This run uses the ASAP7 PDK with modified .lib files. The gates' delay, capacitance and power values were changed, so the results differ from those of the original ASAP7. The other PDK files (.lef, .gds, wire RC) are unchanged.

<file path="src/rtl/fetch_unit_pkg.sv">
// Shared RISC-V constants (riscv_pkg) plus fetch-stage types and helpers (fetch_unit_pkg).
// riscv_pkg is listed first because fetch_unit_pkg builds on it.
package riscv_pkg;
  localparam int          XLEN             = 32;
  localparam logic [31:0] INST_NOP         = 32'h0000_0013;
  localparam logic [31:0] RESET_PC_DEFAULT = 32'h0000_0000;
  localparam logic [31:0] PC_INC           = 32'd4;
endpackage

package fetch_unit_pkg;
  import riscv_pkg::*;

  localparam int FIFO_DEPTH_DEFAULT = 4;

  // One buffered instruction together with the address it was fetched from.
  typedef struct packed {
    logic [XLEN-1:0] pc;
    logic [XLEN-1:0] inst;
  } fetch_entry_t;

  function automatic logic [XLEN-1:0] align_pc(input logic [XLEN-1:0] pc);
    return {pc[XLEN-1:2], 2'b00};
  endfunction
endpackage

</file>
<file path="src/rtl/fetch_unit_if.sv">
// Bundles the instruction-memory request/response bus and the core-side
// instruction/redirect handshake. The fetch unit is the master; memory and core are the slave.
interface fetch_unit_if;
  import riscv_pkg::*;

  logic            imem_req;
  logic [XLEN-1:0] imem_addr;
  logic            imem_gnt;
  logic            imem_rvalid;
  logic [XLEN-1:0] imem_rdata;

  logic            inst_valid;
  logic            inst_ready;
  logic [XLEN-1:0] inst;
  logic [XLEN-1:0] inst_pc;

  logic            redirect_valid;
  logic [XLEN-1:0] redirect_pc;
  logic            fetch_err;

  modport master (
    output imem_req, imem_addr, inst_valid, inst, inst_pc, fetch_err,
    input  imem_gnt, imem_rvalid, imem_rdata, inst_ready, redirect_valid, redirect_pc
  );

  modport slave (
    input  imem_req, imem_addr, inst_valid, inst, inst_pc, fetch_err,
    output imem_gnt, imem_rvalid, imem_rdata, inst_ready, redirect_valid, redirect_pc
  );
endinterface

</file>
<file path="src/rtl/fetch_fifo.sv">
// Generic synchronous FIFO with flush and occupancy count.
// The head reads as zero while the FIFO is empty.
module fetch_fifo #(
  parameter int WIDTH = 32,
  parameter int DEPTH = 4
) (
  input  logic                   clk,
  input  logic                   reset,
  input  logic                   i_push,
  input  logic [WIDTH-1:0]       i_data,
  input  logic                   i_pop,
  input  logic                   i_flush,
  output logic [WIDTH-1:0]       o_data,
  output logic [$clog2(DEPTH):0] o_count,
  output logic                   o_empty,
  output logic                   o_full
);
  localparam int          AW         = $clog2(DEPTH);
  localparam logic [AW:0] FULL_COUNT = (AW+1)'(DEPTH);

  logic [WIDTH-1:0] r_mem [DEPTH];
  logic [AW-1:0]    r_wr_ptr;
  logic [AW-1:0]    r_rd_ptr;
  logic [AW:0]      r_count;
  logic             w_push;
  logic             w_pop;

  assign o_empty = (r_count == '0);
  assign o_full  = (r_count == FULL_COUNT);
  assign o_count = r_count;
  assign o_data  = o_empty ? '0 : r_mem[r_rd_ptr];

  // A push into a full FIFO is accepted when the head leaves in the same cycle.
  assign w_pop  = i_pop && !o_empty;
  assign w_push = i_push && (!o_full || w_pop);

  always_ff @(posedge clk) begin
    if (reset || i_flush) begin
      r_wr_ptr <= '0;
      r_rd_ptr <= '0;
      r_count  <= '0;
    end else begin
      if (w_push) r_wr_ptr <= r_wr_ptr + AW'(1);
      if (w_pop)  r_rd_ptr <= r_rd_ptr + AW'(1);
      r_count <= r_count + (AW+1)'(w_push) - (AW+1)'(w_pop);
    end
  end

  always_ff @(posedge clk) begin
    if (w_push) r_mem[r_wr_ptr] <= i_data;
  end
endmodule

</file>
<file path="src/rtl/fetch_unit.sv">
// Instruction fetch stage: PC ownership, credit-limited imem requests, prefetch FIFO, redirect flush.
// Optional FETCH_MISALIGN_CHECK_EN: a misaligned redirect raises sticky fetch_err and halts fetch.
module fetch_unit
  import riscv_pkg::*;
  import fetch_unit_pkg::*;
#(
  parameter logic [XLEN-1:0] RESET_PC   = RESET_PC_DEFAULT,
  parameter int              FIFO_DEPTH = FIFO_DEPTH_DEFAULT
) (
  input logic          clk,
  input logic          reset,
  fetch_unit_if.master bus
);
  localparam int          CW         = $clog2(FIFO_DEPTH) + 1;
  localparam int          EW         = $bits(fetch_entry_t);
  localparam logic [CW:0] CREDIT_MAX = (CW+1)'(FIFO_DEPTH);

  logic [XLEN-1:0] r_fetch_pc;
  logic [CW-1:0]   r_outstanding;
  logic [CW-1:0]   r_discard;

  logic            w_err;
  logic            w_grant;
  logic            w_rsp;
  logic            w_drop;
  logic            w_keep;
  logic            w_pend_pop;
  logic            w_pop;
  logic [CW-1:0]   w_outstanding_nxt;
  logic [CW-1:0]   w_inst_count;
  logic [CW:0]     w_inflight;
  logic            w_inst_empty;
  logic [XLEN-1:0] w_pend_pc;
  fetch_entry_t    w_push_entry;
  fetch_entry_t    w_head;

  logic            w_unused_inst_full;
  logic            w_unused_pend_full;
  logic            w_unused_pend_empty;
  logic [CW-1:0]   w_unused_pend_count;

`ifdef FETCH_MISALIGN_CHECK_EN
  logic r_fetch_err;
  logic w_misalign;

  assign w_misalign = bus.redirect_valid && (bus.redirect_pc[1:0] != 2'b00);

  always_ff @(posedge clk) begin
    if (reset)           r_fetch_err <= 1'b0;
    else if (w_misalign) r_fetch_err <= 1'b1;
  end

  assign w_err = r_fetch_err;
`else
  assign w_err = 1'b0;
`endif

  assign bus.fetch_err = w_err;

  // Buffered plus in-flight never exceeds the FIFO depth, so a response always has a slot.
  assign w_inflight   = {1'b0, w_inst_count} + {1'b0, r_outstanding};
  assign bus.imem_req = !reset && !w_err && !bus.redirect_valid && (w_inflight < CREDIT_MAX);
  assign bus.imem_addr = r_fetch_pc;

  assign w_grant = bus.imem_req && bus.imem_gnt;
  // Responses with nothing outstanding (e.g. stragglers after a reset) are ignored.
  assign w_rsp      = bus.imem_rvalid && (r_outstanding != '0);
  assign w_drop     = w_rsp && (r_discard != '0);
  assign w_pend_pop = w_rsp && !w_drop;
  assign w_keep     = w_pend_pop && !bus.redirect_valid;
  assign w_pop      = bus.inst_valid && bus.inst_ready;

  assign w_outstanding_nxt = r_outstanding + CW'(w_grant) - CW'(w_rsp);

  assign w_push_entry = '{pc: w_pend_pc, inst: bus.imem_rdata};

  fetch_fifo #(
    .WIDTH (EW),
    .DEPTH (FIFO_DEPTH)
  ) u_inst_fifo (
    .clk     (clk),
    .reset   (reset),
    .i_push  (w_keep),
    .i_data  (w_push_entry),
    .i_pop   (w_pop),
    .i_flush (bus.redirect_valid),
    .o_data  (w_head),
    .o_count (w_inst_count),
    .o_empty (w_inst_empty),
    .o_full  (w_unused_inst_full)
  );

  // In-order record of the address behind every live request.
  fetch_fifo #(
    .WIDTH (XLEN),
    .DEPTH (FIFO_DEPTH)
  ) u_pend_fifo (
    .clk     (clk),
    .reset   (reset),
    .i_push  (w_grant),
    .i_data  (r_fetch_pc),
    .i_pop   (w_pend_pop),
    .i_flush (bus.redirect_valid),
    .o_data  (w_pend_pc),
    .o_count (w_unused_pend_count),
    .o_empty (w_unused_pend_empty),
    .o_full  (w_unused_pend_full)
  );

  assign bus.inst_valid = !w_inst_empty && !w_err;
  assign bus.inst       = w_head.inst;
  assign bus.inst_pc    = w_head.pc;

  always_ff @(posedge clk) begin
    if (reset) begin
      r_fetch_pc    <= align_pc(RESET_PC);
      r_outstanding <= '0;
      r_discard     <= '0;
    end else begin
      r_outstanding <= w_outstanding_nxt;
      if (bus.redirect_valid) begin
        // Everything still in flight after this cycle belongs to the old stream.
        r_fetch_pc <= align_pc(bus.redirect_pc);
        r_discard  <= w_outstanding_nxt;
      end else begin
        if (w_grant) r_fetch_pc <= r_fetch_pc + PC_INC;
        if (w_drop)  r_discard  <= r_discard - CW'(1);
      end
    end
  end
endmodule

</file>
<file path="src/flat_wrapper.sv">
// flat-port wrapper written by rule: the top's interface ports become plain ports
module fetch_unit_flat import riscv_pkg::*; import fetch_unit_pkg::*;
#(
  parameter logic [XLEN-1:0] RESET_PC   = RESET_PC_DEFAULT,
  parameter int              FIFO_DEPTH = FIFO_DEPTH_DEFAULT
)
  (clk, reset, bus_imem_req, bus_imem_addr, bus_inst_valid, bus_inst, bus_inst_pc, bus_fetch_err, bus_imem_gnt, bus_imem_rvalid, bus_imem_rdata, bus_inst_ready, bus_redirect_valid, bus_redirect_pc);
  fetch_unit_if bus_i ();
  input logic clk;
  input logic reset;
  output wire logic [$bits(bus_i.imem_req)-1:0] bus_imem_req;
  output wire logic [$bits(bus_i.imem_addr)-1:0] bus_imem_addr;
  output wire logic [$bits(bus_i.inst_valid)-1:0] bus_inst_valid;
  output wire logic [$bits(bus_i.inst)-1:0] bus_inst;
  output wire logic [$bits(bus_i.inst_pc)-1:0] bus_inst_pc;
  output wire logic [$bits(bus_i.fetch_err)-1:0] bus_fetch_err;
  input wire logic [$bits(bus_i.imem_gnt)-1:0] bus_imem_gnt;
  input wire logic [$bits(bus_i.imem_rvalid)-1:0] bus_imem_rvalid;
  input wire logic [$bits(bus_i.imem_rdata)-1:0] bus_imem_rdata;
  input wire logic [$bits(bus_i.inst_ready)-1:0] bus_inst_ready;
  input wire logic [$bits(bus_i.redirect_valid)-1:0] bus_redirect_valid;
  input wire logic [$bits(bus_i.redirect_pc)-1:0] bus_redirect_pc;
  assign bus_imem_req = bus_i.imem_req;
  assign bus_imem_addr = bus_i.imem_addr;
  assign bus_inst_valid = bus_i.inst_valid;
  assign bus_inst = bus_i.inst;
  assign bus_inst_pc = bus_i.inst_pc;
  assign bus_fetch_err = bus_i.fetch_err;
  assign bus_i.imem_gnt = bus_imem_gnt;
  assign bus_i.imem_rvalid = bus_imem_rvalid;
  assign bus_i.imem_rdata = bus_imem_rdata;
  assign bus_i.inst_ready = bus_inst_ready;
  assign bus_i.redirect_valid = bus_redirect_valid;
  assign bus_i.redirect_pc = bus_redirect_pc;
  fetch_unit #(.RESET_PC(RESET_PC), .FIFO_DEPTH(FIFO_DEPTH)) u_core (.clk(clk), .reset(reset), .bus(bus_i));
endmodule
</file>
<file path="config.mk">
export PLATFORM = asap7
export DESIGN_NAME = fetch_unit_flat
export DESIGN_NICKNAME = d
export VERILOG_FILES = /design/src/rtl/fetch_unit_pkg.sv /design/src/rtl/fetch_unit_if.sv /design/src/rtl/fetch_fifo.sv /design/src/rtl/fetch_unit.sv /design/src/flat_wrapper.sv
export SDC_FILE = /design/constraint.sdc
export NUM_CORES = 1
export LEC_CHECK = 0
export CAP_MARGIN = 10
export CORE_MARGIN = 2
export CORE_UTILIZATION = 54
export CORNER = TC
export DETAILED_ROUTE_END_ITERATION = 8
export DONT_BUFFER_PORTS = 1
export PLACE_DENSITY_LB_ADDON = 0.2
export REMOVE_ABC_BUFFERS = 1
export SLEW_MARGIN = 40
export SYNTH_ARGS = -nofsm -noshare
export SYNTH_HDL_FRONTEND = slang
export SYNTH_SLANG_ARGS = --single-unit
export TC_NLDM_LIB_FILES = /design/modified/asap7sc7p5t_AO_RVT_TT_nldm_211120.lib /design/modified/asap7sc7p5t_INVBUF_RVT_TT_nldm_220122.lib /design/modified/asap7sc7p5t_OA_RVT_TT_nldm_211120.lib /design/modified/asap7sc7p5t_SIMPLE_RVT_TT_nldm_211120.lib /design/modified/asap7sc7p5t_SEQ_RVT_TT_nldm_220123.lib
</file>
<file path="constraint.sdc">
# times in ps, capacitances in fF
create_clock -name clk -period 448 [get_ports clk]
set_clock_uncertainty 15 [all_clocks]
set_input_delay 89.6 -clock clk [delete_from_list [all_inputs] [get_ports clk]]
set_output_delay 89.6 -clock clk [all_outputs]
set_load 1 [all_outputs]
</file>
<file path="asap7_excerpts/config.mk">
# Some lines of asap7/config.mk
# The design's config.mk overrides what is set with ?=.
export DONT_USE_CELLS          = *x1p*_ASAP7* *xp*_ASAP7*
export DONT_USE_CELLS          += SDF* ICG*
export MIN_ROUTING_LAYER       ?= M2
export MIN_CLK_ROUTING_LAYER   ?= M4
export MAX_ROUTING_LAYER       ?= M7
</file>
<file path="asap7_excerpts/tech.lef">
# Some lines of asap7/lef/asap7_tech_1x_201209.lef
LAYER M1
  TYPE ROUTING ;
  DIRECTION VERTICAL ;
  PITCH 0.036 ;
  WIDTH 0.018 ;
END M1
LAYER M2
  TYPE ROUTING ;
  DIRECTION HORIZONTAL ;
  WIDTH 0.018 ;
  PITCH 0.045 0.036 ;
END M2
LAYER M3
  TYPE ROUTING ;
  DIRECTION VERTICAL ;
  PITCH 0.036 ;
  WIDTH 0.018 ;
END M3
LAYER M4
  TYPE ROUTING ;
  DIRECTION HORIZONTAL ;
  PITCH 0.048 ;
  WIDTH 0.024 ;
END M4
LAYER M5
  TYPE ROUTING ;
  DIRECTION VERTICAL ;
  PITCH 0.048 ;
  WIDTH 0.024 ;
END M5
LAYER M6
  TYPE ROUTING ;
  DIRECTION HORIZONTAL ;
  PITCH 0.064 ;
  WIDTH 0.032 ;
END M6
LAYER M7
  TYPE ROUTING ;
  DIRECTION VERTICAL ;
  PITCH 0.064 ;
  WIDTH 0.032 ;
  TYPE ROUTING ;
  DIRECTION VERTICAL ;
END M7
# Some lines of asap7/lef/asap7sc7p5t_28_R_1x_220121a.lef
SITE asap7sc7p5t
  CLASS CORE ;
  SIZE 0.054 BY 0.270 ;
END asap7sc7p5t
</file>
<file path="asap7_excerpts/setRC.tcl">
# Some lines of asap7/setRC.tcl
# Resistance in kohm and capacitance in fF, per um of wire. Final timing uses extracted values instead.
set_layer_rc -layer M2 -resistance 4.62311E-02 -capacitance 1.84542E-01
set_layer_rc -layer M3 -resistance 3.63251E-02 -capacitance 1.53955E-01
set_layer_rc -layer M4 -resistance 2.03083E-02 -capacitance 1.89434E-01
set_layer_rc -layer M5 -resistance 1.93005E-02 -capacitance 1.71593E-01
set_layer_rc -layer M6 -resistance 1.18619E-02 -capacitance 1.76146E-01
set_layer_rc -layer M7 -resistance 1.25311E-02 -capacitance 1.47030E-01
set_wire_rc -signal -resistance 3.23151E-02 -capacitance 1.73323E-01
set_wire_rc -clock -resistance 5.13971E-02 -capacitance 1.44549E-01
</file>
<file path="asap7_excerpts/modified/cells.lib">
/* modified .lib (not the original values) */
/* Excerpt of the modified library that the flow read. Cells: for some kinds of gate, the type with
   the most instances after synthesis of run 1. Some cells of the worst setup path after layout of
   run 1 are included. Some of that path's arcs have their delay table, with only the index points
   near the path's slews and loads. Where several tables fit an arc's edges, the slowest sets its
   delay; tables that set no delay on this path are left out. Further tables are examples, with
   their first few index points only. Units and nominal conditions, the same in each file, are given
   once. Everything else is left out. */
/* /design/modified/asap7sc7p5t_AO_RVT_TT_nldm_211120.lib (modified) */
library (asap7sc7p5t_AO_RVT_TT_nldm_211120) {
  delay_model : table_lookup;
  capacitive_load_unit (1,ff);
  leakage_power_unit : "1pW";
  time_unit : "1ps";
  voltage_unit : "1V";
  input_threshold_pct_fall : 50;
  input_threshold_pct_rise : 50;
  nom_voltage : 0.7;
  output_threshold_pct_fall : 50;
  output_threshold_pct_rise : 50;
  slew_lower_threshold_pct_fall : 10;
  slew_lower_threshold_pct_rise : 10;
  slew_upper_threshold_pct_fall : 90;
  slew_upper_threshold_pct_rise : 90;
  lu_table_template (delay_template_7x7_x1) {
    variable_1 : input_net_transition;
    variable_2 : total_output_net_capacitance;
  }
  cell (AO21x1_ASAP7_75t_R) {
    area : 0.08748;
    leakage_power () {
      value : 105.56;
    }
    pin (Y) {
      direction : output;
      function : "(A1 * A2) + (B)";
      max_capacitance : 46.08;
      timing () {
        related_pin : "A1";
        timing_sense : positive_unate;
        timing_type : combinational;
        cell_rise (delay_template_7x7_x1) {
          index_1 ("5, 10, 20");
          index_2 ("0.72, 1.44, 2.88");
          values ( \
            "24.4013, 29.1907, 37.8934", \
            "26.0227, 30.8097, 39.5045", \
            "29.001, 33.7931, 42.5056" \
          );
        }
      }
    }
    pin (A1) {
      direction : input;
      capacitance : 0.389217;
    }
    pin (A2) {
      direction : input;
      capacitance : 0.399014;
    }
    pin (B) {
      direction : input;
      capacitance : 0.399516;
    }
  }
}
/* /design/modified/asap7sc7p5t_INVBUF_RVT_TT_nldm_220122.lib (modified) */
library (asap7sc7p5t_INVBUF_RVT_TT_nldm_211120) {
  lu_table_template (delay_template_7x7_x1) {
    variable_1 : input_net_transition;
    variable_2 : total_output_net_capacitance;
  }
  cell (BUFx12f_ASAP7_75t_R) {
    area : 0.26244;
    pin (Y) {
      direction : output;
      function : "A";
      max_capacitance : 368.64;
      timing () {
        related_pin : "A";
        timing_sense : positive_unate;
        timing_type : combinational;
        cell_fall (delay_template_7x7_x1) {
          index_1 ("40, 80, 160");
          index_2 ("46.08, 92.16, 184.32");
          values ( \
            "54.6948, 72.4275, 107.195", \
            "66.3271, 84.1149, 118.928", \
            "82.3537, 100.341, 135.123" \
          );
        }
      }
    }
    pin (A) {
      direction : input;
      capacitance : 2.01488;
    }
  }
  cell (BUFx2_ASAP7_75t_R) {
    area : 0.0729;
    leakage_power () {
      value : 145.976;
    }
    pin (Y) {
      direction : output;
      function : "A";
      max_capacitance : 92.16;
    }
    pin (A) {
      direction : input;
      capacitance : 0.45948;
    }
  }
  cell (INVx1_ASAP7_75t_R) {
    area : 0.04374;
    leakage_power () {
      value : 89.5279;
    }
    pin (Y) {
      direction : output;
      function : "!A";
      max_capacitance : 46.08;
      timing () {
        related_pin : "A";
        timing_sense : negative_unate;
        timing_type : combinational;
        cell_rise (delay_template_7x7_x1) {
          index_1 ("5, 10, 20");
          index_2 ("0.72, 1.44, 2.88");
          values ( \
            "6.07829, 8.6603, 13.7064", \
            "7.65544, 10.222, 15.2354", \
            "10.202, 13.4364, 18.6248" \
          );
        }
      }
    }
    pin (A) {
      direction : input;
      capacitance : 0.551736;
    }
  }
}
/* /design/modified/asap7sc7p5t_OA_RVT_TT_nldm_211120.lib (modified) */
library (asap7sc7p5t_OA_RVT_TT_nldm_211120) {
  lu_table_template (delay_template_7x7_x1) {
    variable_1 : input_net_transition;
    variable_2 : total_output_net_capacitance;
  }
  power_lut_template (power_template_7x7_x1) {
    variable_1 : input_transition_time;
    variable_2 : total_output_net_capacitance;
  }
  cell (OA211x2_ASAP7_75t_R) {
    area : 0.11664;
    pin (Y) {
      direction : output;
      function : "(A1 * B * C) + (A2 * B * C)";
      max_capacitance : 92.16;
      timing () {
        related_pin : "B";
        timing_sense : positive_unate;
        timing_type : combinational;
        when : "(A1 * !A2 * C)";
        cell_rise (delay_template_7x7_x1) {
          index_1 ("10, 20, 40, 80");
          index_2 ("1.44, 2.88");
          values ( \
            "35.4811, 40.7", \
            "38.4948, 43.7112", \
            "44.4468, 49.567", \
            "52.8273, 58.2071" \
          );
        }
      }
    }
    pin (A1) {
      direction : input;
      capacitance : 0.341664;
    }
    pin (A2) {
      direction : input;
      capacitance : 0.361836;
    }
    pin (B) {
      direction : input;
      capacitance : 0.275668;
    }
    pin (C) {
      direction : input;
      capacitance : 0.283118;
    }
  }
  cell (OA21x2_ASAP7_75t_R) {
    area : 0.10206;
    leakage_power () {
      value : 291.628;
    }
    pin (Y) {
      direction : output;
      function : "(A1 * B) + (A2 * B)";
      max_capacitance : 92.16;
      timing () {
        related_pin : "A2";
        timing_sense : positive_unate;
        timing_type : combinational;
        cell_rise (delay_template_7x7_x1) {
          index_1 ("10, 20");
          index_2 ("1.44, 2.88");
          values ( \
            "27.6682, 32.2972", \
            "31.6027, 36.274" \
          );
        }
      }
      internal_power () {
        related_pin : "B";
        when : "(!A1 * A2)";
        rise_power (power_template_7x7_x1) {
          index_1 ("5, 10");
          index_2 ("1.44, 2.88, 5.76");
          values ( \
            "0.0961139, 0.100759, 0.105471", \
            "0.0940649, 0.0985695, 0.103402" \
          );
        }
      }
    }
    pin (A1) {
      direction : input;
      capacitance : 0.388279;
    }
    pin (A2) {
      direction : input;
      capacitance : 0.409424;
    }
    pin (B) {
      direction : input;
      capacitance : 0.400858;
    }
  }
}
/* /design/modified/asap7sc7p5t_SIMPLE_RVT_TT_nldm_211120.lib (modified) */
library (asap7sc7p5t_SIMPLE_RVT_TT_nldm_211120) {
  lu_table_template (delay_template_7x7_x1) {
    variable_1 : input_net_transition;
    variable_2 : total_output_net_capacitance;
  }
  power_lut_template (power_template_7x7_x1) {
    variable_1 : input_transition_time;
    variable_2 : total_output_net_capacitance;
  }
  cell (AND4x1_ASAP7_75t_R) {
    area : 0.10206;
    leakage_power () {
      value : 88.4427;
    }
    pin (Y) {
      direction : output;
      function : "(A * B * C * D)";
      max_capacitance : 46.08;
      timing () {
        related_pin : "A";
        timing_sense : positive_unate;
        timing_type : combinational;
        cell_rise (delay_template_7x7_x1) {
          index_1 ("5, 10, 20");
          index_2 ("0.72, 1.44, 2.88");
          values ( \
            "25.6237, 29.6372, 36.4288", \
            "26.7219, 30.7698, 37.5114", \
            "29.2644, 33.2736, 40.0422" \
          );
        }
      }
    }
    pin (A) {
      direction : input;
      capacitance : 0.434073;
    }
    pin (B) {
      direction : input;
      capacitance : 0.40334;
    }
    pin (C) {
      direction : input;
      capacitance : 0.400992;
    }
    pin (D) {
      direction : input;
      capacitance : 0.414479;
    }
  }
  cell (FAx1_ASAP7_75t_R) {
    area : 0.20412;
    leakage_power () {
      value : 248.261;
    }
    pin (CON) {
      direction : output;
      function : "(!A * !B) + (!A * !CI) + (!B * !CI)";
      max_capacitance : 46.08;
      timing () {
        related_pin : "A";
        timing_sense : negative_unate;
        timing_type : combinational;
        cell_rise (delay_template_7x7_x1) {
          index_1 ("5, 10");
          index_2 ("0.72, 1.44");
          values ( \
            "23.5095, 30.4058", \
            "25.4677, 32.4299" \
          );
        }
      }
    }
    pin (SN) {
      direction : output;
      function : "(A * B * !CI) + (A * !B * CI) + (!A * B * CI) + (!A * !B * !CI)";
      max_capacitance : 46.08;
    }
    pin (A) {
      direction : input;
      capacitance : 1.38849;
    }
    pin (B) {
      direction : input;
      capacitance : 1.5175;
    }
    pin (CI) {
      direction : input;
      capacitance : 1.13579;
    }
  }
  cell (NAND2x1_ASAP7_75t_R) {
    area : 0.08748;
    leakage_power () {
      value : 138.678;
    }
    pin (Y) {
      direction : output;
      function : "(!A) + (!B)";
      max_capacitance : 46.08;
      timing () {
        related_pin : "B";
        timing_sense : negative_unate;
        timing_type : combinational;
        cell_rise (delay_template_7x7_x1) {
          index_1 ("40, 80, 160, 320");
          index_2 ("0.72, 1.44");
          values ( \
            "25.2418, 31.9675", \
            "34.2968, 43.589", \
            "47.5646, 60.0538", \
            "67.4807, 83.7357" \
          );
        }
      }
      internal_power () {
        related_pin : "B";
        rise_power (power_template_7x7_x1) {
          index_1 ("5, 10");
          index_2 ("0.72, 1.44, 2.88");
          values ( \
            "0.162872, 0.169351, 0.174598", \
            "0.156464, 0.16154, 0.167412" \
          );
        }
      }
    }
    pin (A) {
      direction : input;
      capacitance : 0.891165;
    }
    pin (B) {
      direction : input;
      capacitance : 0.891298;
    }
  }
  cell (NOR2x1_ASAP7_75t_R) {
    area : 0.08748;
    leakage_power () {
      value : 96.0135;
    }
    pin (Y) {
      direction : output;
      function : "(!A * !B)";
      max_capacitance : 46.08;
      timing () {
        related_pin : "A";
        timing_sense : negative_unate;
        timing_type : combinational;
        cell_rise (delay_template_7x7_x1) {
          index_1 ("5, 10, 20");
          index_2 ("0.72, 1.44");
          values ( \
            "13.6743, 17.808", \
            "15.8897, 20.056", \
            "19.407, 24.0431" \
          );
        }
      }
    }
    pin (A) {
      direction : input;
      capacitance : 0.811102;
    }
    pin (B) {
      direction : input;
      capacitance : 0.823916;
    }
  }
  cell (OR4x1_ASAP7_75t_R) {
    area : 0.10206;
    leakage_power () {
      value : 101.263;
    }
    pin (Y) {
      direction : output;
      function : "(A) + (B) + (C) + (D)";
      max_capacitance : 46.08;
      timing () {
        related_pin : "A";
        timing_sense : positive_unate;
        timing_type : combinational;
        cell_rise (delay_template_7x7_x1) {
          index_1 ("5, 10");
          index_2 ("0.72, 1.44, 2.88");
          values ( \
            "13.2266, 16.231, 21.9375", \
            "14.8876, 17.8777, 23.5896" \
          );
        }
      }
    }
    pin (A) {
      direction : input;
      capacitance : 0.536558;
    }
    pin (B) {
      direction : input;
      capacitance : 0.496669;
    }
    pin (C) {
      direction : input;
      capacitance : 0.492999;
    }
    pin (D) {
      direction : input;
      capacitance : 0.510509;
    }
  }
  cell (TIELOx1_ASAP7_75t_R) {
    area : 0.04374;
    leakage_power () {
      value : 2.74828;
    }
    pin (L) {
      direction : output;
      function : "0";
    }
  }
  cell (XNOR2x2_ASAP7_75t_R) {
    area : 0.16038;
    leakage_power () {
      value : 215.249;
    }
    pin (Y) {
      direction : output;
      function : "(A * B) + (!A * !B)";
      max_capacitance : 92.16;
      timing () {
        related_pin : "A";
        timing_sense : positive_unate;
        timing_type : combinational;
        when : "B";
        cell_rise (delay_template_7x7_x1) {
          index_1 ("5, 10");
          index_2 ("1.44, 2.88, 5.76");
          values ( \
            "21.0035, 24.5481, 30.6354", \
            "22.1109, 25.655, 31.7435" \
          );
        }
      }
    }
    pin (A) {
      direction : input;
      capacitance : 0.797577;
    }
    pin (B) {
      direction : input;
      capacitance : 0.771085;
    }
  }
}
/* /design/modified/asap7sc7p5t_SEQ_RVT_TT_nldm_220123.lib (modified) */
library (asap7sc7p5t_SEQ_RVT_TT_nldm_220123) {
  lu_table_template (delay_template_7x7) {
    variable_1 : input_net_transition;
    variable_2 : total_output_net_capacitance;
  }
  power_lut_template (passive_power_template_7x1) {
    variable_1 : input_transition_time;
  }
  cell (DFFHQNx1_ASAP7_75t_R) {
    area : 0.2916;
    leakage_power () {
      value : 369.877;
    }
    pin (QN) {
      direction : output;
      function : "IQN";
      max_capacitance : 46.08;
    }
    pin (CLK) {
      direction : input;
      capacitance : 0.446252;
      internal_power () {
        when : "(!D * !QN)";
        fall_power (passive_power_template_7x1) {
          index_1 ("5, 10, 20");
          values ( \
            "0.550884, 0.547589, 0.541926" \
          );
        }
      }
    }
    pin (D) {
      direction : input;
      capacitance : 0.525293;
    }
    ff (IQN,IQNN) {
      clocked_on : "CLK";
      next_state : "!D";
    }
  }
  cell (DFFHQNx3_ASAP7_75t_R) {
    area : 0.32076;
    pin (QN) {
      direction : output;
      function : "IQN";
      max_capacitance : 92.16;
      timing () {
        related_pin : "CLK";
        timing_sense : non_unate;
        timing_type : rising_edge;
        cell_fall (delay_template_7x7) {
          index_1 ("20, 40, 80");
          index_2 ("5.76, 11.52, 23.04");
          values ( \
            "90.2092, 103.046, 122.066", \
            "96.3552, 109.187, 128.211", \
            "104.788, 117.613, 136.689" \
          );
        }
      }
    }
    pin (CLK) {
      direction : input;
      capacitance : 0.446746;
    }
    pin (D) {
      direction : input;
      capacitance : 0.525159;
    }
    ff (IQN,IQNN) {
      clocked_on : "CLK";
      next_state : "!D";
    }
  }
}
</file>
(results with the modified .lib)
# Yosys cells after proc, flatten, opt, wreduce, memory -nomap -nowiden

Memory sizes are Yosys's and may differ from the RTL's. A register that Yosys moved wholly into a read port is not among the register bits.
Index checks and enable logic that the tools add are counted.

Add/subtract/negate cells: 13
Order comparisons: 1
Equality and inequality tests: 2
Multiplexer cells: 14
Reduce and logical (&&, ||, !) cells: 29

Operators with widths:

| kind                    | number |
|---|---|
| $mux W32                | 3 |
| $mux W64                | 1 |
| $add A32 B3 Y32 const B | 1 |
| $logic_and A1 B1 Y1     | 12 |
| $add A3 B1 Y3           | 3 |
| $sub A3 B1 Y3           | 3 |
| $add A2 B1 Y2 const B   | 4 |
| $mux W2                 | 4 |
| $logic_not A1 Y1        | 7 |
| $eq A3 B3 Y1 const B    | 2 |
| $logic_not A3 Y1        | 2 |
| $mux W3                 | 2 |
| $reduce_bool A3 Y1      | 2 |
| $add A3 B3 Y4           | 1 |
| $lt A4 B3 Y1 const B    | 1 |
| $mux W1                 | 4 |
| $reduce_bool A2 Y1      | 2 |
| $logic_or A1 B1 Y1      | 3 |
| $sub A3 B1 Y3 const B   | 1 |
| $reduce_or A2 Y1        | 1 |

Register bits after elaboration: 52
Bits in writable memories: 384
Memories kept: 2

Memories:

| memory                   | depth | bits a word | read ports | clocked after memory_dff | wr ports | line             | RTL |
|---|---|---|---|---|---|---|---|
| u_core.u_inst_fifo.r_mem | 4     | 64          | 1          | 1                        | 1        | fetch_fifo.sv:21 | `logic [WIDTH-1:0] r_mem [DEPTH];` |
| u_core.u_pend_fifo.r_mem | 4     | 32          | 1          | 1                        | 1        | fetch_fifo.sv:21 |  |

# Depth between registers and ports, before layout

Gate-level depths: netlist of run 1.

Depth after elaboration: 10
Depth in mapped cells: 12

# By module

A second synthesis of run 1 with hierarchy kept.

Cell total of the unflattened synthesis: 2946
Area total of the unflattened synthesis: 343.884 sq um

By module, submodules not included:

| module                          | instances | cells an instance | area an instance (sq um) | seq. area each (sq um) |
|---|---|---|---|---|
| fetch_fifo (u_core.u_inst_fifo) | 1         | 1711              | 202.487                  | 77.274 |
| fetch_fifo (u_core.u_pend_fifo) | 1         | 915               | 105.326                  | 39.949 |
| fetch_unit                      | 1         | 320               | 36.071                   | 10.498 |

# Worst setup path before layout of run 1

No wires, ideal clock.

Kind: input port to flip-flop
From: in bus_redirect_valid
To: reg u_core.u_pend_fifo.r_count[2], in the netlist u_core.u_pend_fifo.o_count[2]
Data arrival time: 424.9 ps
Data required time: 415.1 ps
Setup slack: -9.8 ps
Stages: 11
Buffers on the path: 3
Path through: BUFx2 > NOR2x1 > AND4x1 > BUFx2 > OR3x1 > BUFx2 > AOI21x1 > FAx1 > XNOR2x2 > XNOR2x2 > AND2x2

Cells in the longest elaborated chain, start to end: 7

Ends and longest elaborated chain:

| what                             | line               | RTL |
|---|---|---|
| start: declaration               | flat_wrapper.sv:21 | `input wire logic [$bits(bus_i.redirect_valid)-1:0] bus_redirect_valid;` |
| $logic_not A1 Y1                 | fetch_unit.sv:62   | `assign bus.imem_req = !reset && !w_err && !bus.redirect_valid && (w_inflight < CREDIT_MAX);` |
| $logic_and A1 B1 Y1 (2 in a row) | fetch_unit.sv:62   |  |
| $logic_and A1 B1 Y1              | fetch_unit.sv:65   | `assign w_grant = bus.imem_req && bus.imem_gnt;` |
| $logic_and A1 B1 Y1              | fetch_fifo.sv:35   | `assign w_push = i_push && (!o_full \|\| w_pop);` |
| $add A3 B1 Y3                    | fetch_fifo.sv:45   | `r_count <= r_count + (AW+1)'(w_push) - (AW+1)'(w_pop);` |
| $sub A3 B1 Y3                    | fetch_fifo.sv:45   |  |
| end signal: assignment           | fetch_fifo.sv:45   |  |
| end: declaration                 | fetch_fifo.sv:24   | `logic [AW:0] r_count;` |

Several ways; a longest one is shown, not always the timed one.
A chain may end at the register's enable or synchronous reset.

# Use of the excerpt's cells after synthesis of run 1

Cells by type:

| cell                          | number | area (sq um) |
|---|---|---|
| NAND2x1                       | 505    | 44.177 |
| BUFx2                         | 490    | 35.721 |
| OA21x2                        | 423    | 43.171 |
| DFFHQNx1                      | 422    | 123.055 |
| INVx1                         | 235    | 10.279 |
| OA211x2                       | 192    | 22.395 |
| AO21x1                        | 71     | 6.211 |
| AND4x1                        | 68     | 6.940 |
| NOR2x1                        | 26     | 2.274 |
| OR4x1                         | 18     | 1.837 |
| XNOR2x2                       | 12     | 1.925 |
| FAx1                          | 2      | 0.408 |
| BUFx12f                       | 1      | 0.262 |
| TIELOx1                       | 1      | 0.044 |
| types not in the excerpt (27) | 334    | 39.162 |
| total                         | 2800   | 337.862 |

# Cell delays on the worst setup path of the routed design of run 1

Extracted parasitics: loads include the wires, and delays are computed at the effective capacitance, not at the whole load.

Kind: flip-flop to output port
Clock arrival at the launching flip-flop: 131.0 ps

Arcs:

| cell     | pins      | transitions  | wire delay to the input (ps) | input slew (ps) | fanout | output load (fF) | cell delay (ps) | arrival at the output (ps) |
|---|---|---|---|---|---|---|---|---|
| DFFHQNx3 | CLK to QN | rise to fall | 0.0                          | 20.5            | 5      | 8.14             | 95.4            | 226.4 |
| BUFx12f  | A to Y    | fall to fall | 0.2                          | 50.6            | 66     | 50.03            | 46.0            | 272.6 |
| NAND2x1  | B to Y    | fall to rise | 32.7                         | 112.3           | 1      | 0.47             | 36.0            | 341.3 |
| OA211x2  | B to Y    | rise to rise | 0.0                          | 38.4            | 1      | 0.49             | 40.6            | 381.9 |
| OA21x2   | A2 to Y   | rise to rise | 0.0                          | 16.7            | 1      | 1.25             | 29.6            | 411.6 |

Data arrival time: 411.8 ps
Data required time: 343.4 ps
Setup slack: -68.4 ps

(results with the modified .lib)
==> results of run 1 <==
==> metrics by stage <==
stage	setup slack (ps)	util	hold slack (ps)	TNS, ps	cells
finish	-68.4	0.522	6.53	-3372	2633
global route	-80.8	0.522	0.275	-4349	2633
CTS	-60.6	0.518	0.00615	-3297	2613
detailed placement	13.2	0.473	58.0	0	2372
global placement	18.7	0.473	58.2	0	2372
floorplan	-601	-	57.0	-102509	2125
==> repair_timing <==
action,4_1_cts,5_1_grt
endpoints found under the hold margin,166,18
resized for setup,61,23
setup buffers,7,3
hold buffers,176,13
pin swaps,9,1
gates cloned,9,4
setup endpoints to repair,63,88
==> how the worst min path moves through the flow <==
stage | startpoint | to | slack (ps) | cells after the start
2_1_floorplan | u_core.u_pend_fifo.r_mem[2][14] | u_core.u_pend_fifo.r_mem[2][14] | 57 | 2
3_3_place_gp | u_core.u_pend_fifo.r_mem[3][27] | u_core.u_pend_fifo.r_mem[3][27] | 58 | 2
3_5_place_dp | u_core.u_pend_fifo.r_mem[3][3] | u_core.u_pend_fifo.r_mem[3][3] | 58 | 2
4_1_cts | bus_imem_rdata[14] | u_core.u_inst_fifo.r_mem[0][14] | 0.006 | 3
5_1_grt | bus_imem_gnt | u_core.bus.imem_addr[25] | 0.3 | 3
6_report | bus_imem_rdata[31] | u_core.u_inst_fifo.r_mem[0][31] | 7 | 3
==> kinds of logic after synthesis <==
logic type | after synthesis
xor gates and xnor gates | 16
and+or+nand+nor | 705
other | 1
DFF | 422
buffers and inverters | 914
adders and majority gates | 2
AOI/OAI and AO/OA | 740
==> sequential cells by signal, summed over array words and instances (netlist names), named ones only <==
register                     flops
u_core.u_inst_fifo.r_mem       248
u_core.u_pend_fifo.r_mem       120
u_core.bus.imem_addr            30
u_core.r_discard                 3
u_core.r_outstanding             3
u_core.u_inst_fifo.o_count       3
u_core.u_pend_fifo.o_count       3
u_core.u_inst_fifo.r_rd_ptr      2
u_core.u_inst_fifo.r_wr_ptr      2
u_core.u_pend_fifo.r_rd_ptr      2
u_core.u_pend_fifo.r_wr_ptr      2
==> layer usage <==
metal,global-route usage,vias up,share of wire,wire length (um)
M2,0.218,11300,0.40,2680
M3,0.185,1021,0.47,3150
M1,-,7998,-,-
M6,0,0,0,0
M5,0.0194,0,0.031,211
M7,0,-,0,0
M4,0.0273,137,0.10,679
==> area by class of cell <==
class | count | share of cell area
Clock buffer | 35 | 0.0280
Clock inverter | 14 | 0.00442
Inverter | 235 | 0.0318
Multi-Input combinational cell | 1463 | 0.455
Sequential cell | 422 | 0.381
Tap cell | 184 | 0.0166
Tie cell | 5 | 0.000676
Timing Repair Buffer | 275 | 0.0830
==> power breakdown <==
part / switching (uW) / internal, uW / total [uW]
sequential: 123 / 1310 / 1430
combinational: 176 / 268 / 444
clock: 392 / 252 / 644
==> critical path, cell delays in order (launching register included) <==
cell,delay (ps)
DFFHQNx3,95
BUFx12f,46
NAND2x1,36
OA211x2,41
OA21x2,30
==> placed cells by master (no fill, tap or decap), drive strengths merged, types with 16 or more instances in the layout <==
cell / count
AO32: 16
OR3: 19
AND4: 68
OA21: 423
DFFHQN: 422
NOR2: 26
OA211: 192
AND3: 16
NAND2: 505
AO21: 71
OR4: 19
INV: 248
BUF: 310
AND2: 25
==> metrics.sh, run 1 <==
INITIAL_UTILIZATION=0.545
LAYOUT_WORST_PATH_CYCLE_SHARE=1.15
GRT_REMAINING_OVERFLOW=0
SYNTH_XOR_XNOR_AREA_SHARE=0.00768
CTS-ROOT-BUF='BUFx8'
TIMING_MAX_TRANSITION_VIOLATIONS_FINAL=0
BOUNDARYPINS=169
ROUTEDWLPERCELL_UM=2.55
HPWLAFTERDP_UM=4160
DETAIL_ROUTE.VIAS_PER_CELL=7.76
CP.ARRIVAL_PS=412
LIBRARY_CELL_WITH_THE_HIGHEST_INSTANCE_COUNT_AFTER_SYNTHESIS='NAND2x1'
CLK_TRANSITION_REPORTED_PATHS_PS=21
SYNTH_COMB_AREA_LEADER='compound AO/OA/AOI/OAI gates'
CTS_BUFFERS=27
ADDER_CELL_SHARE_OF_THE_SYNTHESIZED_AREA=0.00121
REGTOREGSTARTPOINT='u_core.u_inst_fifo.o_count[0]'
DRT.ANTENNA.VIOLATING_NETS=0
PLACE.GP.CONGESTION=0.552
MAPPEDNETLISTAREA_UM2=338
SYNTHTOPCELLSBYCOUNT='505 x NAND2x1, 490 x BUFx2, 423 x OA21x2'
GRT_USAGE=0.0925
WORST-R2R-SETUP-SLACK_PS=10
WIRELENGTH_UM=6720
FINAL_CRITICAL_PATH_SETUP_SLACK_PS=-68.4
WORST_EP_REQUIRED_TIME_PS=343
YOSYS.AREA_SHARE.SIMPLE=0.189
VIAS_IN_THE_FIRST_GLOBAL_ROUTE=18500
CTS.PATH.MAX_BUFFERS=3
POWER_LEAKAGE_uW=0.462
RUN_STATUS='complete, but fails checks'
DIE-AREA_UM2=842
NFILLCELLS=3130
MULTI_INPUT_COMB_AREA_UM2=147
SYNTH_CELL_TYPES=41
DR.PASS1.ITERS=4
HOLD_PATH_CLASS='in -> reg'
POWER_uW=2520
SYNTH_COMPOUND_GATE_AREA_SHARE=0.236
DPL_CELL_AREA_UM2=293
FAILED_CHECKS='setup timing'
NUM_ROWS=92
YS_SEQ_ELEMENTS=422
SEQUENTIAL_CELL_AREA_UM2=123
MAX_SLEW_MARGIN_VS_LIMIT=0.436
SYNTH_ASYNC_SR_FLOP_SHARE=0
DESIGN_AREA_UM2=323
CTS_SINKS=422
YS_TOP_CELLS_BY_AREA='DFFHQNx1 36%, NAND2x1 13%, OA21x2 13%, BUFx2 11%, OA211x2 6.6%'
VIAS=20400
RSZ0062_AT_GRT='yes'
LARGEST_NET_DEGREE_AT_THE_START_OF_GLOBAL_ROUTING=67
FLOORPLAN.CORE_AREA_UM2=620
TRITONCTS='done'
FINAL_REPORT_HOLD_VIOLATION_COUNT=0
CRIT_FANOUT=66
PATH_CLASS='reg -> out'
MAX_CAP_VIOLATIONS=0
SYNTH_LARGEST_AREA_CELL='DFFHQNx1'
FIRST_PASS_GRT_WIRE_LENGTH_UM=10100
CTSHTREEMAXLEVEL=1
CRITICAL_PATH_CAPTURE_POINT_TYPE='output pin'
SYNTH.AVG_CELL_AREA_UM2=0.121
INSERTEDDIODECOUNT=0
SETUP-VIOLATIONS-FINAL=62
AREA_GROWTH_PCT=-4.29
SYNTH_SEQ_AREA_SHARE=0.364
LAYOUT_MIN_CYCLE_TIME_PS=516
SYN-INSTANCE-COUNT=2800
YOSYS_MOST_USED_DFF='DFFHQNx1'
PORT_BUFFERS=0
SYNTH_LARGEST_TYPE_AREA_FRACTION=0.364
FINAL_LAYOUT_NET_COUNT=2501
WORST-R2R-CELL-COUNT=8
CRITICAL_PATH.ENDPOINT='bus_inst[6]'
CHIPWIDTH_UM=29.0
YS_WARN_COUNT=1
DRIVE_GT1_FRAC=0.413
POWER-PER-CELL-AREA_nW_PER_UM2=7800
DRC_ERRORS=0
DETAIL_ROUTE.ITER0.VIOLATIONS=402
CLK-INSERTION-DELAY-LATE_PS=132
IR_DROP_uV=3080
DIE_H_UM=29.0
TIMING_WORST_SLEW_PIN_VALUE_PS=181
TYPE_OF_ELEMENT_LAUNCHING_THE_CRITICAL_PATH='flop'
CLOCK.FMAX_MHz=1940
CRIT-REG2REG-CAPTURE='u_core.u_inst_fifo.r_mem[0][13]'
Power figures use the tool's default switching activity.
==> run 2, diff against run 1 <==
--- a/config.mk
+++ b/config.mk
@@ -6,6 +6,7 @@
 export NUM_CORES = 1
 export LEC_CHECK = 0
 export CAP_MARGIN = 10
+export CORE_ASPECT_RATIO = 1.75
 export CORE_MARGIN = 2
 export CORE_UTILIZATION = 54
 export CORNER = TC
(results with the modified .lib)
==> run 2 against run 1 <==
  * The run still ends with setup timing unresolved
  * Wire length fell by 4.8%
  * Fmax increased by 3.9%
  * Sequential cell count is the same
  * Global-route usage fell by 0.65 points
  * Worst hold slack worse by 0.35 ps
  * First-iteration DRC count up 26%
  * Worst setup slack better by 19 ps
  * Total power down 2.6%
  * Non-clock buffer count fell by 45
  * Sequential share of layout area up 0.64 points
  * Via count down 2.8%
  * Combinational power fell by 2%
  * Critical path type unchanged
  * Largest cell class unchanged
  * Highest routed layer is now M7
==> metrics.sh, run 2 (synthesis results as in run 1) <==
FINAL_REPORT_HOLD_VIOLATION_COUNT=0
TYPE_OF_ELEMENT_LAUNCHING_THE_CRITICAL_PATH='flop'
PORT_BUFFERS=0
CTS-ROOT-BUF='BUFx8'
DRC_ERRORS=0
FINAL_CRITICAL_PATH_SETUP_SLACK_PS=-49.2
CTS_BUFFERS=24
TIMING_MAX_TRANSITION_VIOLATIONS_FINAL=0
FINAL_LAYOUT_NET_COUNT=2453
TRITONCTS='done'
PLACE.GP.CONGESTION=0.565
HPWLAFTERDP_UM=4220
CLOCK.FMAX_MHz=2010
REGMOSTFLOPS='u_core.u_inst_fifo.r_mem'
FIN_TNS_SETUP_PS=-2541
MOST_COMMON_CELL_AFTER_LAYOUT_FILL_AND_TAPS_ASIDE='NAND2x1'
CLK-INSERTION-DELAY-LATE_PS=127
LAYOUT_WORST_PATH_CYCLE_SHARE=1.11
WORST_EP_REQUIRED_TIME_PS=343
CLK_TRANSITION_REPORTED_PATHS_PS=24
POWER-PER-CELL-AREA_nW_PER_UM2=7730
DETAIL_ROUTE.VIAS_PER_CELL=7.52
HOLD_PATH_CLASS='in -> reg'
DESIGN_AREA_UM2=318
DIE-AREA_UM2=850
SETUP-VIOLATIONS-FINAL=62
DETAIL_ROUTE.ITER0.VIOLATIONS=505
RUN_STATUS='complete, but fails checks'
CRITICAL_PATH_CAPTURE_POINT_TYPE='output pin'
FIRST_PASS_GRT_WIRE_LENGTH_UM=9720
WIRELENGTH_UM=6400
BOUNDARYPINS=169
CHIPWIDTH_UM=22.9
CTSHTREEMAXLEVEL=1
TIMING.HOLD.WS_PS=6.19
GRT_REMAINING_OVERFLOW=0
AREA_GROWTH_PCT=-5.90
CP.ARRIVAL_PS=393
FAILED_CHECKS='setup timing'
DR.PASS1.ITERS=4
IR_DROP_uV=2810
CTS.PATH.MAX_BUFFERS=3
ROUTEDWLPERCELL_UM=2.42
DPL_CELL_AREA_UM2=295
INITIAL_UTILIZATION=0.549
LARGEST_REGISTER_FFS=248
LAYOUT_COMMON_CELLS='505 x NAND2x1, 423 x OA21x2, 419 x DFFHQNx1'
NUM_ROWS=121
FLOORPLAN.CORE_AREA_UM2=616
MAX_SLEW_MARGIN_VS_LIMIT=0.469
CRIT_FANOUT=17
LARGEST_NET_DEGREE_AT_THE_START_OF_GLOBAL_ROUTING=64
DIE_H_UM=37.1
LAYOUT_MIN_CYCLE_TIME_PS=497
INSERTEDDIODECOUNT=0
NFILLCELLS=3043
VIAS_IN_THE_FIRST_GLOBAL_ROUTE=18200
CTS_SINKS=422
VIAS=19900
DRIVE_GT1_FRAC=0.398
RSZ0062_AT_GRT='yes'
MAX_CAP_VIOLATIONS=0
GRT_USAGE=0.0860
DRT.ANTENNA.VIOLATING_NETS=0
PATH_CLASS='reg -> out'
TIMING_WORST_SLEW_PIN_VALUE_PS=170
POWER_LEAKAGE_uW=0.447
==> run 2: power by group <==
part	switching [uW]	internal [uW]	total, uW	leakage (uW)
Clock	363	229	591	0.0148
Combinational	173	261	434	0.280
Sequential	122	1310	1430	0.152
==> run 2: layout make-up <==
cell class              count  area [um^2]  share of cell area
tie cells                   5        0.219            0.000688
inverters                 235         10.3              0.0323
flip-flops and latches    422          123               0.387
clock inverters             7        0.510             0.00161
well taps                 242         7.06              0.0222
clock buffers              35         8.49              0.0267
repair buffers            230         21.5              0.0678
multi-input cells        1463          147               0.461
==> run 2: worst max-delay path: stages (launching register included) <==
cell and delay [ps]:
DFFHQNx3 95, BUFx6f 44, BUFx12f 33, NAND2x1 20, OA211x2 36, OA21x2 30
==> run 2: metrics by stage <==
step	power, uW	instances	setup slack (ps)	util
final	2460	2639	-49.2	0.516
after global placement	1880	2435	26.1	0.479
after CTS	2470	2634	-49.7	0.515
after floorplan	1840	2125	-601	-
after detailed placement	1890	2435	23.6	0.479
after global routing	2540	2639	-60.8	0.516
==> run 2: path summary, 6_finish.rpt <==
check,start,end,slack [ps],cells after the start
hold reg to reg,u_core.u_pend_fifo.r_mem[2][3],u_core.u_pend_fifo.r_mem[2][3],58,2
setup / recovery,flop,bus_inst[12],-49,5
setup reg to reg,u_core.u_inst_fifo.o_count[1],u_core.u_inst_fifo.r_mem[0][30],8,8
hold / removal,bus_imem_rdata[20],u_core.u_inst_fifo.r_mem[0][20],6,3
==> run 2: repair_timing <==
action	4_1_cts	5_1_grt
hold endpoints to repair	167	7
hold buffers	144	4
setup buffers	10	1
endpoints found under the setup margin	63	72
gates resized for setup	29	8
pin swaps	3	1
cloned	4	0
==> run 2: metal layers <==
layer / part of all wire / routed length, um / track usage / vias up
M5: 0.021 / 133 / 0.0140 / 4
M4: 0.079 / 505 / 0.0203 / 108
M3: 0.52 / 3330 / 0.195 / 905
M7: 0.00047 / 3 / 0.000389 / -
M6: 0 / 0 / 0 / 4
M2: 0.38 / 2430 / 0.183 / 10900
M1: - / - / - / 7896
==> run 3, diff against run 2 <==
--- a/config.mk
+++ b/config.mk
@@ -12,8 +12,8 @@
 export CORNER = TC
 export DETAILED_ROUTE_END_ITERATION = 8
 export DONT_BUFFER_PORTS = 1
-export PLACE_DENSITY_LB_ADDON = 0.2
-export REMOVE_ABC_BUFFERS = 1
+export GPL_ROUTABILITY_DRIVEN = 0
+export PLACE_DENSITY = 0.74
 export SLEW_MARGIN = 40
 export SYNTH_ARGS = -nofsm -noshare
 export SYNTH_HDL_FRONTEND = slang
(results with the modified .lib)
==> run 3 against run 2 <==
  * Combinational power is 2% higher
  * Utilization grew 0.20 points
  * Worst setup slack got worse by 3.1 ps
  * The flow still finishes with violations (setup timing)
  * Largest power group unchanged
  * Largest cell class unchanged
==> metrics.sh, run 3 (synthesis results as in run 1) <==
LAYOUT_COMMON_CELLS='502 x NAND2x1, 423 x OA21x2, 418 x DFFHQNx1'
DR.PASS1.ITERS=4
TIMING_MAX_TRANSITION_VIOLATIONS_FINAL=0
REGTOREGSTARTPOINT='u_core.u_inst_fifo.o_count[0]'
TIMING_WORST_SLEW_PIN_VALUE_PS=169
FINAL_CRITICAL_PATH_SETUP_SLACK_PS=-52.3
HOLD_DEPTH=3
GRT_REMAINING_OVERFLOW=0
INSERTEDDIODECOUNT=0
VIAS=20400
FINAL_REPORT_HOLD_VIOLATION_COUNT=0
LAYOUT_MIN_CYCLE_TIME_PS=500
ROUTEDWLPERCELL_UM=2.46
PORT_BUFFERS=0
WORST_CASE_HOLD_PATH_END_POINT='u_core.bus.imem_addr[5]'
NFILLCELLS=2861
POWER_LEAKAGE_uW=0.450
VIAS_IN_THE_FIRST_GLOBAL_ROUTE=18500
PATH_CLASS='reg -> out'
AREA_GROWTH_PCT=-5.53
WORST-R2R-CELL-COUNT=8
DIE-AREA_UM2=850
DETAIL_ROUTE.ITER0.VIOLATIONS=504
WORST_EP_REQUIRED_TIME_PS=343
INSTANCE_COUNT_AFTER_PLACEMENT_WITH_TAP_CELLS_INCLUDED=2420
FAILED_CHECKS='setup timing'
DRT.ANTENNA.VIOLATING_NETS=0
TYPE_OF_ELEMENT_LAUNCHING_THE_CRITICAL_PATH='flop'
SETUP-VIOLATIONS-FINAL=62
HOLD_PATH_CLASS='in -> reg'
WL_M2_UM=2320
IR_DROP_uV=3690
FIRST_PASS_GRT_WIRE_LENGTH_UM=9850
POWER_uW=2460
MAX_SLEW_MARGIN_VS_LIMIT=0.471
CTS_SINKS=422
CRIT_PATH_TOP_DELAY_CELL='DFFHQNx3'
CRIT-REG2REG-CAPTURE='u_core.u_inst_fifo.r_mem[3][10]'
DETAIL_ROUTE.VIAS_PER_CELL=7.75
CLOCK.FMAX_MHz=2000
DRIVE_GT1_FRAC=0.398
WIRELENGTH_UM=6500
LARGEST_REGISTER_FFS=248
MAX_CAP_VIOLATIONS=0
WORST-R2R-SETUP-SLACK_PS=9
CRIT_FANOUT=10
RSZ0062_AT_GRT='yes'
GRT_USAGE=0.0872
LARGEST_NET_DEGREE_AT_THE_START_OF_GLOBAL_ROUTING=64
DIE_H_UM=37.1
CRITICAL_PATH_CAPTURE_POINT_TYPE='output pin'
DRC_ERRORS=0
PRE_CTS_WS_PS=16.7
TIMING.CRITICAL_PATH.CELLS='BUFx12f > BUFx6f > NAND2x1 > OA211x2 > OA21x2'
LAYOUT.CELLS.NON_FILLER=2637
BOUNDARYPINS=169
CTS.PATH.MAX_BUFFERS=3
NUM_ROWS=121
FINAL_LAYOUT_NET_COUNT=2450
FIN_TNS_SETUP_PS=-2760
RUN_STATUS='complete, but fails checks'
INITIAL_UTILIZATION=0.549
TIMING.HOLD.WORST.START='bus_redirect_pc[5]'
CTS_BUFFERS=23
LAYOUT_WORST_PATH_CYCLE_SHARE=1.12
CTSHTREEMAXLEVEL=1
CRITICAL-PATH-MAX-STAGE-DELAY_PS=94
REGMOSTFLOPS='u_core.u_inst_fifo.r_mem'
FLOORPLAN.CORE_AREA_UM2=616
CTS-ROOT-BUF='BUFx8'
CP.ARRIVAL_PS=396
CLK-INSERTION-DELAY-LATE_PS=127
POWER-PER-CELL-AREA_nW_PER_UM2=7700
M4_WIRELENGTH_UM=734
DETAILROUTE.WIRELENGTH.M3_UM=3300
TRITONCTS='done'
MOST_COMMON_CELL_AFTER_LAYOUT_FILL_AND_TAPS_ASIDE='NAND2x1'
CHIPWIDTH_UM=22.9
HPWLAFTERDP_UM=4180
CLK_TRANSITION_REPORTED_PATHS_PS=23
[run 3: cell count changes in the layout (fill, tap and decap cells not counted), moves of 3 or more]
cell and delta:
BUFx3 -10, BUFx4f -5, BUFx12f +4, NAND2x1 -3, NAND2x2 +3
[run 3: worst max-delay path: cells and delay by family, from the launching register on]
kind | cells | cell delay [ps]
AO/OA/AOI/OAI | 2 | 71
AND/OR/NAND/NOR | 1 | 18
flip-flops | 1 | 94
buffers and inverters | 2 | 80
[run 3: how the worst max path moves through the flow]
| stage | from | endpoint | slack [ps] |
|---|---|---|---|
| after floorplan | bus_redirect_valid | u_core.u_pend_fifo.o_count[2] | 1 |
| after global placement | u_core.r_outstanding[1] | u_core.u_pend_fifo.o_count[2] | 20 |
| after detailed placement | u_core.r_outstanding[1] | u_core.u_pend_fifo.o_count[2] | 17 |
| after CTS | flop | bus_inst[9] | -52 |
| after global routing | flop | bus_inst_pc[21] | -65 |
| final | flop | bus_inst_pc[21] | -52 |
[run 3: per-stage QoR]
step | area (um^2) | util | hold slack (ps)
CTS | 317 | 0.515 | 0.0910
detailed placement | 294 | 0.477 | 58.1
floorplan | 338 | - | 64.2
global route | 319 | 0.518 | 0.0359
global placement | 294 | 0.477 | 58.2
finish | 319 | 0.518 | 7.08
[run 3: timing repair]
action,4_1_cts,5_1_grt
setup buffers,6,5
resized for setup,38,18
gates cloned,6,4
hold buffers,150,4
setup endpoints to repair,63,68
hold endpoints to repair,167,4
pin swaps,1,0
[run 3: where the power goes]
part           total, uW  internal [uW]  switching, uW
combinational        442            265            176
sequential          1430           1310            125
clock                582            210            372
total               2460           1780            674
[run 3: layer usage]
layer | share of wire | track usage
M2 | 0.36 | 0.188
M3 | 0.51 | 0.190
M4 | 0.11 | 0.0271
M5 | 0.020 | 0.0147
M6 | 0.00015 | 0
M7 | 0.0020 | 0.00156
[run 3: layout make-up]
class,count,area [um^2],share of cell area
multi-input combinational,1463,147,0.460
sequential,422,123,0.386
timing repair buffer,228,22.3,0.0698
inverter,235,10.3,0.0322
clock buffer,28,7.44,0.0233
tap,242,7.06,0.0221
clock inverter,14,1.87,0.00585
tie,5,0.219,0.000685
